## config.mk

```make
export PLATFORM = ihp-sg13g2
export DESIGN_NAME = regfile
export DESIGN_NICKNAME = d
export VERILOG_FILES = /design/src/rtl/rv_pkg.sv /design/src/rtl/regfile_rd_port.sv /design/src/rtl/regfile.sv
export SDC_FILE = /design/constraint.sdc
export NUM_CORES = 2
export LEC_CHECK = 0
export ABC_AREA = 1
export BUFFER_PORTS_ARGS = -buffer_cell sg13g2_buf_2
export CAP_MARGIN = 30
export CORE_ASPECT_RATIO = 1.4
export CORE_MARGIN = 20
export CORE_UTILIZATION = 57
export CTS_CLUSTER_DIAMETER = 120
export DETAILED_ROUTE_END_ITERATION = 16
export GPL_ROUTABILITY_DRIVEN = 0
export PLACE_DENSITY = 0.79
export SLEW_MARGIN = 20
export SYNTH_ARGS = -nofsm -noshare
export SYNTH_HDL_FRONTEND = slang
export SYNTH_SLANG_ARGS = --single-unit
```

## constraint.sdc

```tcl
create_clock -name clk -period 0.9 [get_ports clk]
set_input_delay 0.09 -clock clk [delete_from_list [all_inputs] [get_ports clk]]
set_output_delay 0.09 -clock clk [all_outputs]
set_load 0.05 [all_outputs]
```

## src/rtl/rv_pkg.sv

```systemverilog
// Shared RV32 datapath constants used by the register file and the ALU.
package rv_pkg;

  localparam int WORDSIZE = 32;
  localparam int ADDRW    = 5;
  localparam int REGCOUNT = 32;

  localparam logic [ADDRW-1:0] X0_ADDR = '0;

endpackage

```

## src/rtl/regfile_rd_port.sv

```systemverilog
// One combinational read port of the register file: address decode,
// hard-wired x0 and, when REGFILE_BYPASS_EN is defined, write-through of
// the in-flight write data on an address collision.
module regfile_rd_port
  import rv_pkg::*;
#(
  parameter int WORDSIZE = rv_pkg::WORDSIZE,
  parameter int ADDRW    = rv_pkg::ADDRW,
  parameter int REGCOUNT = rv_pkg::REGCOUNT
) (
  input  logic [ADDRW-1:0]    rs_addr,
  input  logic [WORDSIZE-1:0] reg_view [REGCOUNT],
  input  logic                wr_en,
  input  logic [ADDRW-1:0]    wr_addr,
  input  logic [WORDSIZE-1:0] wr_data,
  output logic [WORDSIZE-1:0] rs_data
);

`ifdef REGFILE_BYPASS_EN
  // Select register contents, letting a same-cycle write win except on x0
  always_comb begin
    rs_data = reg_view[rs_addr];
    if (wr_en && (wr_addr == rs_addr)) begin
      rs_data = wr_data;
    end
    if (rs_addr == X0_ADDR) begin
      rs_data = '0;
    end
  end
`else
  // The write-side inputs only matter for the bypass build
  logic unused_wr;
  assign unused_wr = ^{wr_en, wr_addr, wr_data};

  // Select register contents; a pending write is not visible until the edge
  always_comb begin
    rs_data = reg_view[rs_addr];
    if (rs_addr == X0_ADDR) begin
      rs_data = '0;
    end
  end
`endif

endmodule

```

## src/rtl/regfile.sv

```systemverilog
// RV32 integer register file: two asynchronous read ports, one synchronous
// write port, x0 hard-wired to zero and asynchronous active-low clear.
// Optional feature macro: REGFILE_BYPASS_EN (same-cycle write-through).
module regfile
  import rv_pkg::*;
#(
  parameter int WORDSIZE = rv_pkg::WORDSIZE,
  parameter int REGCOUNT = rv_pkg::REGCOUNT,
  parameter int ADDRW    = rv_pkg::ADDRW
) (
  input  logic                clk,
  input  logic                rst_n,
  input  logic [ADDRW-1:0]    rs1_addr,
  input  logic [ADDRW-1:0]    rs2_addr,
  input  logic [ADDRW-1:0]    rd_addr,
  input  logic [WORDSIZE-1:0] rd_data,
  input  logic                reg_write,
  output logic [WORDSIZE-1:0] rs1_data,
  output logic [WORDSIZE-1:0] rs2_data
);

  // x0 has no storage; entries 1..REGCOUNT-1 are plain flops so the clear
  // stays asynchronous and the reads stay combinational
  logic [WORDSIZE-1:0] regs_q   [1:REGCOUNT-1];
  logic [WORDSIZE-1:0] reg_view [REGCOUNT];
  logic                wr_en;

  // Writes are dropped while reset is held and never target x0
  assign wr_en = reg_write && rst_n && (rd_addr != X0_ADDR);

  // Clear every register on reset, otherwise capture the addressed write
  always_ff @(posedge clk or negedge rst_n) begin
    if (!rst_n) begin
      for (int i = 1; i < REGCOUNT; i++) begin
        regs_q[i] <= '0;
      end
    end else begin
      for (int i = 1; i < REGCOUNT; i++) begin
        if (wr_en && (rd_addr == ADDRW'(i))) begin
          regs_q[i] <= rd_data;
        end
      end
    end
  end

  // Present a full REGCOUNT-entry view to the read ports with x0 tied low
  always_comb begin
    reg_view[0] = '0;
    for (int i = 1; i < REGCOUNT; i++) begin
      reg_view[i] = regs_q[i];
    end
  end

  regfile_rd_port #(
    .WORDSIZE(WORDSIZE),
    .ADDRW   (ADDRW),
    .REGCOUNT(REGCOUNT)
  ) u_rd_port1 (
    .rs_addr (rs1_addr),
    .reg_view(reg_view),
    .wr_en   (wr_en),
    .wr_addr (rd_addr),
    .wr_data (rd_data),
    .rs_data (rs1_data)
  );

  regfile_rd_port #(
    .WORDSIZE(WORDSIZE),
    .ADDRW   (ADDRW),
    .REGCOUNT(REGCOUNT)
  ) u_rd_port2 (
    .rs_addr (rs2_addr),
    .reg_view(reg_view),
    .wr_en   (wr_en),
    .wr_addr (rd_addr),
    .wr_data (rd_data),
    .rs_data (rs2_data)
  );

endmodule
```

==> reports/qor.csv <==
stage;metric;value;unit
global_route;number of antenna violations at the first check in global routing;0;
synth;average cell area after synthesis;14.46;um2
cts;number of buffers between clock root and the deepest sink;4;
flow_run;count of maximum capacitance violations;0;
worst_setup_path;startpoint class of the critical path;input port;
synth;Yosys top cell area share;41.87;%
power_and_ir_drop;internal power component;105.6;mW
cts;clock tree sinks;992;
timing;setup repair after global routing missed its margin;true;
worst_setup_path;critical path start-end classification;in -> out;
run_status;outcome;finished, violations left;
global_route;global route total overflow;0;
die;I/O pin count;114;
timing;time the final worst path needs with I/O delays and setup;1.554;ns
worst_setup_path;cell count along the critical path;12;
power_and_ir_drop;power density over the cells;939.1;mW/mm2
hold_path;Hold WC Path Type;in -> reg;
power_and_ir_drop;total leakage power;5093;nW
cells_and_area;Ant. Diodes;0;
cts;CTS tree;built;
die;Core Area;0.2017;mm2
cells_and_area;nets@finish;10110;
route;Initial DRT Pass Iterations;5;
placed_design;port bufs;113;
worst_setup_path;kind of cell adding the most delay to the critical path;simple AND/OR/NAND/NOR gates;
cts;CTS buffer count;173;
synth;most frequent cells after synthesis;sg13g2_nand2_1 (2182), sg13g2_o21ai_1 (1270), sg13g2_dfrbpq_1 (992);
worst_setup_path;largest fanout on the critical path;8;
synth;biggest area contributors in the synthesized netlist;sg13g2_dfrbpq_1 (42%), sg13g2_nand2_1 (14%), sg13g2_o21ai_1 (9.9%);
worst_setup_path;CP Buf/Inv Count;7;
run_status;violations in the final reports;max-fanout violations, negative setup slack;
route;1st-iter DRT viols;8375;
placed_design;Placement Cell Area;0.1314;mm2
power_and_ir_drop;portion of total power attributed to sequential cells;52.2;%
worst_setup_path;CP startpoint;rs1_addr[2];
power_and_ir_drop;peak supply drop;45940;uV
worst_setup_path;crit path cell chain;buf_16 -> buf_16 -> inv_16 -> buf_16 -> buf_16 -> buf_1 -> nand3_1 -> nand3_1 -> nand3_1 -> nand3_1 -> nand2_2 -> buf_8;
hold_path;hold path startpoint;rd_addr[4];
cells_and_area;fin cells;10060;
synth;synthesized cell area;0.1161;mm2
cells_and_area;flip-flop count of the largest register, all copies and words added;992;
timing;number of setup violations in the final report;127;
die;Site Rows;140;
power_and_ir_drop;switching power;29.88;mW
timing;post-route fraction of the period consumed by the critical path;172.6;%
timing;highest achievable clock rate;643.6;MHz
timing;transition at the pin with the smallest max-transition slack;0.3651;ns
worst_setup_path;CP endpoint kind;output pin;
synth;number of unique standard cell types used by synthesis;27;
worst_setup_path;data required time at the worst endpoint;0.81;ns
route;routed wire length on Metal3;140900;um
timing;setup clock skew after layout;0;ns
cells_and_area;summed area of non-filler cells in the final layout;0.1443;mm2
power_and_ir_drop;fraction of power consumed by the clock network;32.0;%
worst_setup_path;Crit-path slowest cell;sg13g2_nand3_1;
global_route;Total Routing Usage GR;18.67;%
synth;most common cell in the synthesized netlist;sg13g2_nand2_1;
power_and_ir_drop;switching share of power;22.05;%
cts;Skew-Pair Late Insertion Delay;0.41;ns
route;vias;72430;
timing;Pins Over Slew Limit;0;
global_route;maximum number of pins on one net before global-route repair;17;
cells_and_area;share of final-layout standard cells stronger than drive strength 1;25.78;%
worst_setup_path;reg2reg path depth;5;
worst_setup_path;Max stage delay on crit path;0.23;ns
route;mean routed wirelength per cell;36.70;um
synth;total of warnings raised by yosys;1;
route;total detailed-routing wirelength;369100;um
synth;sequential area share after synthesis;41.87;%
power_and_ir_drop;combinational fraction of design power;15.8;%
global_route;vias in the first global route;64890;
timing;final-report hold violation count;0;
route;Routed Metal4 length;72210;um
timing;Slew headroom;85.44;%
cts;H-tree depth;5;
synth;ys flop type;sg13g2_dfrbpq_1;
route;wl on Metal2;153400;um
cts;Clk pin slew, worst setup/hold paths;0.03;ns
synth;flops & latches, synth;992;
route;via count normalized by instance count;7.200;
die;width of the chip;421.4;um
hold_path;number of stages on the worst hold path;6;
power_and_ir_drop;Power Total;135.5;mW
route;post-route ant nets;0;
die;area of the die;0.2418;mm2
synth;cells after synthesis;8027;
synth;post-synth net total;8077;
timing;number of max-fanout violations in the final report;1;
worst_setup_path;beginning of the worst register-to-register path;reg_view[960]$_DFFE_PN0P_;
die;well tap count;0;
route;detailed-route DRC error count;0;
timing;setup ws final;-0.6537;ns
synth;cell taking the most area after synthesis;sg13g2_dfrbpq_1;
global_route;wire length of the first global-routing pass;521400;um
die;starting utilization of the core area;57.54;%
worst_setup_path;arrival time worst endpoint;1.46;ns
cells_and_area;signed area change from the synthesized netlist to the final layout;24.35;%
placed_design;estimated wirelength of the detail-placed design;256600;um
die;Die Ht;573.9;um
placed_design;cell total after placement;9744;
cts;clock root buffer;sg13g2_buf_16;
power by group through the flow:
stage | Clock, mW | Combinational (mW) | Sequential (mW)
final | 43.4 | 21.4 | 70.7
after global routing | 44.5 | 22.8 | 71.0
after CTS | 42.8 | 20.0 | 70.3
after detailed placement | 0 | 18.5 | 70.4
after global placement | 0 | 17.7 | 70.2
after floorplan | 0 | 11.0 | 69.7
stage by stage:
step | setup slack [ns] | hold slack, ns | utilization [%] | setup TNS [ns]
3_5_place_dp | -0.8548 | 0.2688 | 65.16 | -622.02
5_1_grt | -0.7891 | 0.02427 | 71.55 | -42.04
4_1_cts | -0.6485 | 0.02318 | 70.93 | -34.41
3_3_place_gp | -0.6595 | 0.2626 | 65.13 | -593.51
6_report | -0.6537 | 0.1055 | 71.55 | -34.18
2_1_floorplan | -0.1629 | 0.1870 | - | -6.323
worst reg2reg max path, delay by kind of cell (launching register included):
family,cells,stage delay (ns)
AO/OA/AOI/OAI,1,0.05
AND/OR/NAND/NOR,1,0.08
buffers and inverters,3,0.27
flip-flops,1,0.20
cells by family (layout without fill, tap and decap cells):
kind of cell,Yosys count,count (layout),share of synthesized area (%)
AND/OR/NAND/NOR,4074,4074,28.79
AO/OA/AOI/OAI,1734,1734,13.57
buffers and inverters,1222,3254,15.69
flip-flops,992,992,41.87
multiplexers,5,5,0.07817
layer usage:
| metal | vias to the layer above | share of wire, % | track usage [%] |
|---|---|---|---|
| Metal5 | - | 0.73 | 0.1498 |
| Metal4 | 341 | 20 | 6.734 |
| Metal3 | 7909 | 38 | 25.83 |
| Metal2 | 33200 | 42 | 44.48 |
| Metal1 | 30980 | - | - |
timing repair:
action	4_1_cts	5_1_grt
pin swaps	328	274
hold buffers	30	0
setup buffers	73	40
resized for setup	651	288
setup endpoints to repair	73	92
endpoints found under the hold margin	102	0
path summary, 6_finish.rpt:
path / slack (ns) / end
setup / recovery: -0.65 / rs1_data[4]
hold / removal: 0.11 / reg_view[578]$_DFFE_PN0P_
setup reg to reg: 0.18 / reg_view[960]$_DFFE_PN0P_
hold reg to reg: 0.29 / reg_view[635]$_DFFE_PN0P_
max in group asynchronous: -0.01 / reg_view[714]$_DFFE_PN0P_
min in group asynchronous: 0.20 / reg_view[124]$_DFFE_PN0P_
final cells by class:
cell class                 count  area [um2]
inverter                     496        3084
fill                        7968       57380
sequential                   992       49050
multi-input combinational   5813       51040
clock buffer                 177        8029
timing repair buffer        2581       33100
placed cells by master, fill, tap and decap left out, types with 71 or more instances in the layout:
cell type,instances
sg13g2_nand2_1,1931
sg13g2_buf_1,1318
sg13g2_o21ai_1,1270
sg13g2_nand3_1,931
sg13g2_dfrbpq_1,741
sg13g2_nand2_2,562
sg13g2_buf_8,551
sg13g2_buf_2,409
sg13g2_inv_1,369
sg13g2_a21oi_1,360
sg13g2_buf_16,254
sg13g2_dfrbpq_2,251
sg13g2_nand2b_1,225
sg13g2_nor2_1,216
sg13g2_buf_4,196
sg13g2_inv_2,99
sg13g2_a21oi_2,98
sg13g2_nor2_2,71
Note: power is estimated with default switching activity, not from simulation.
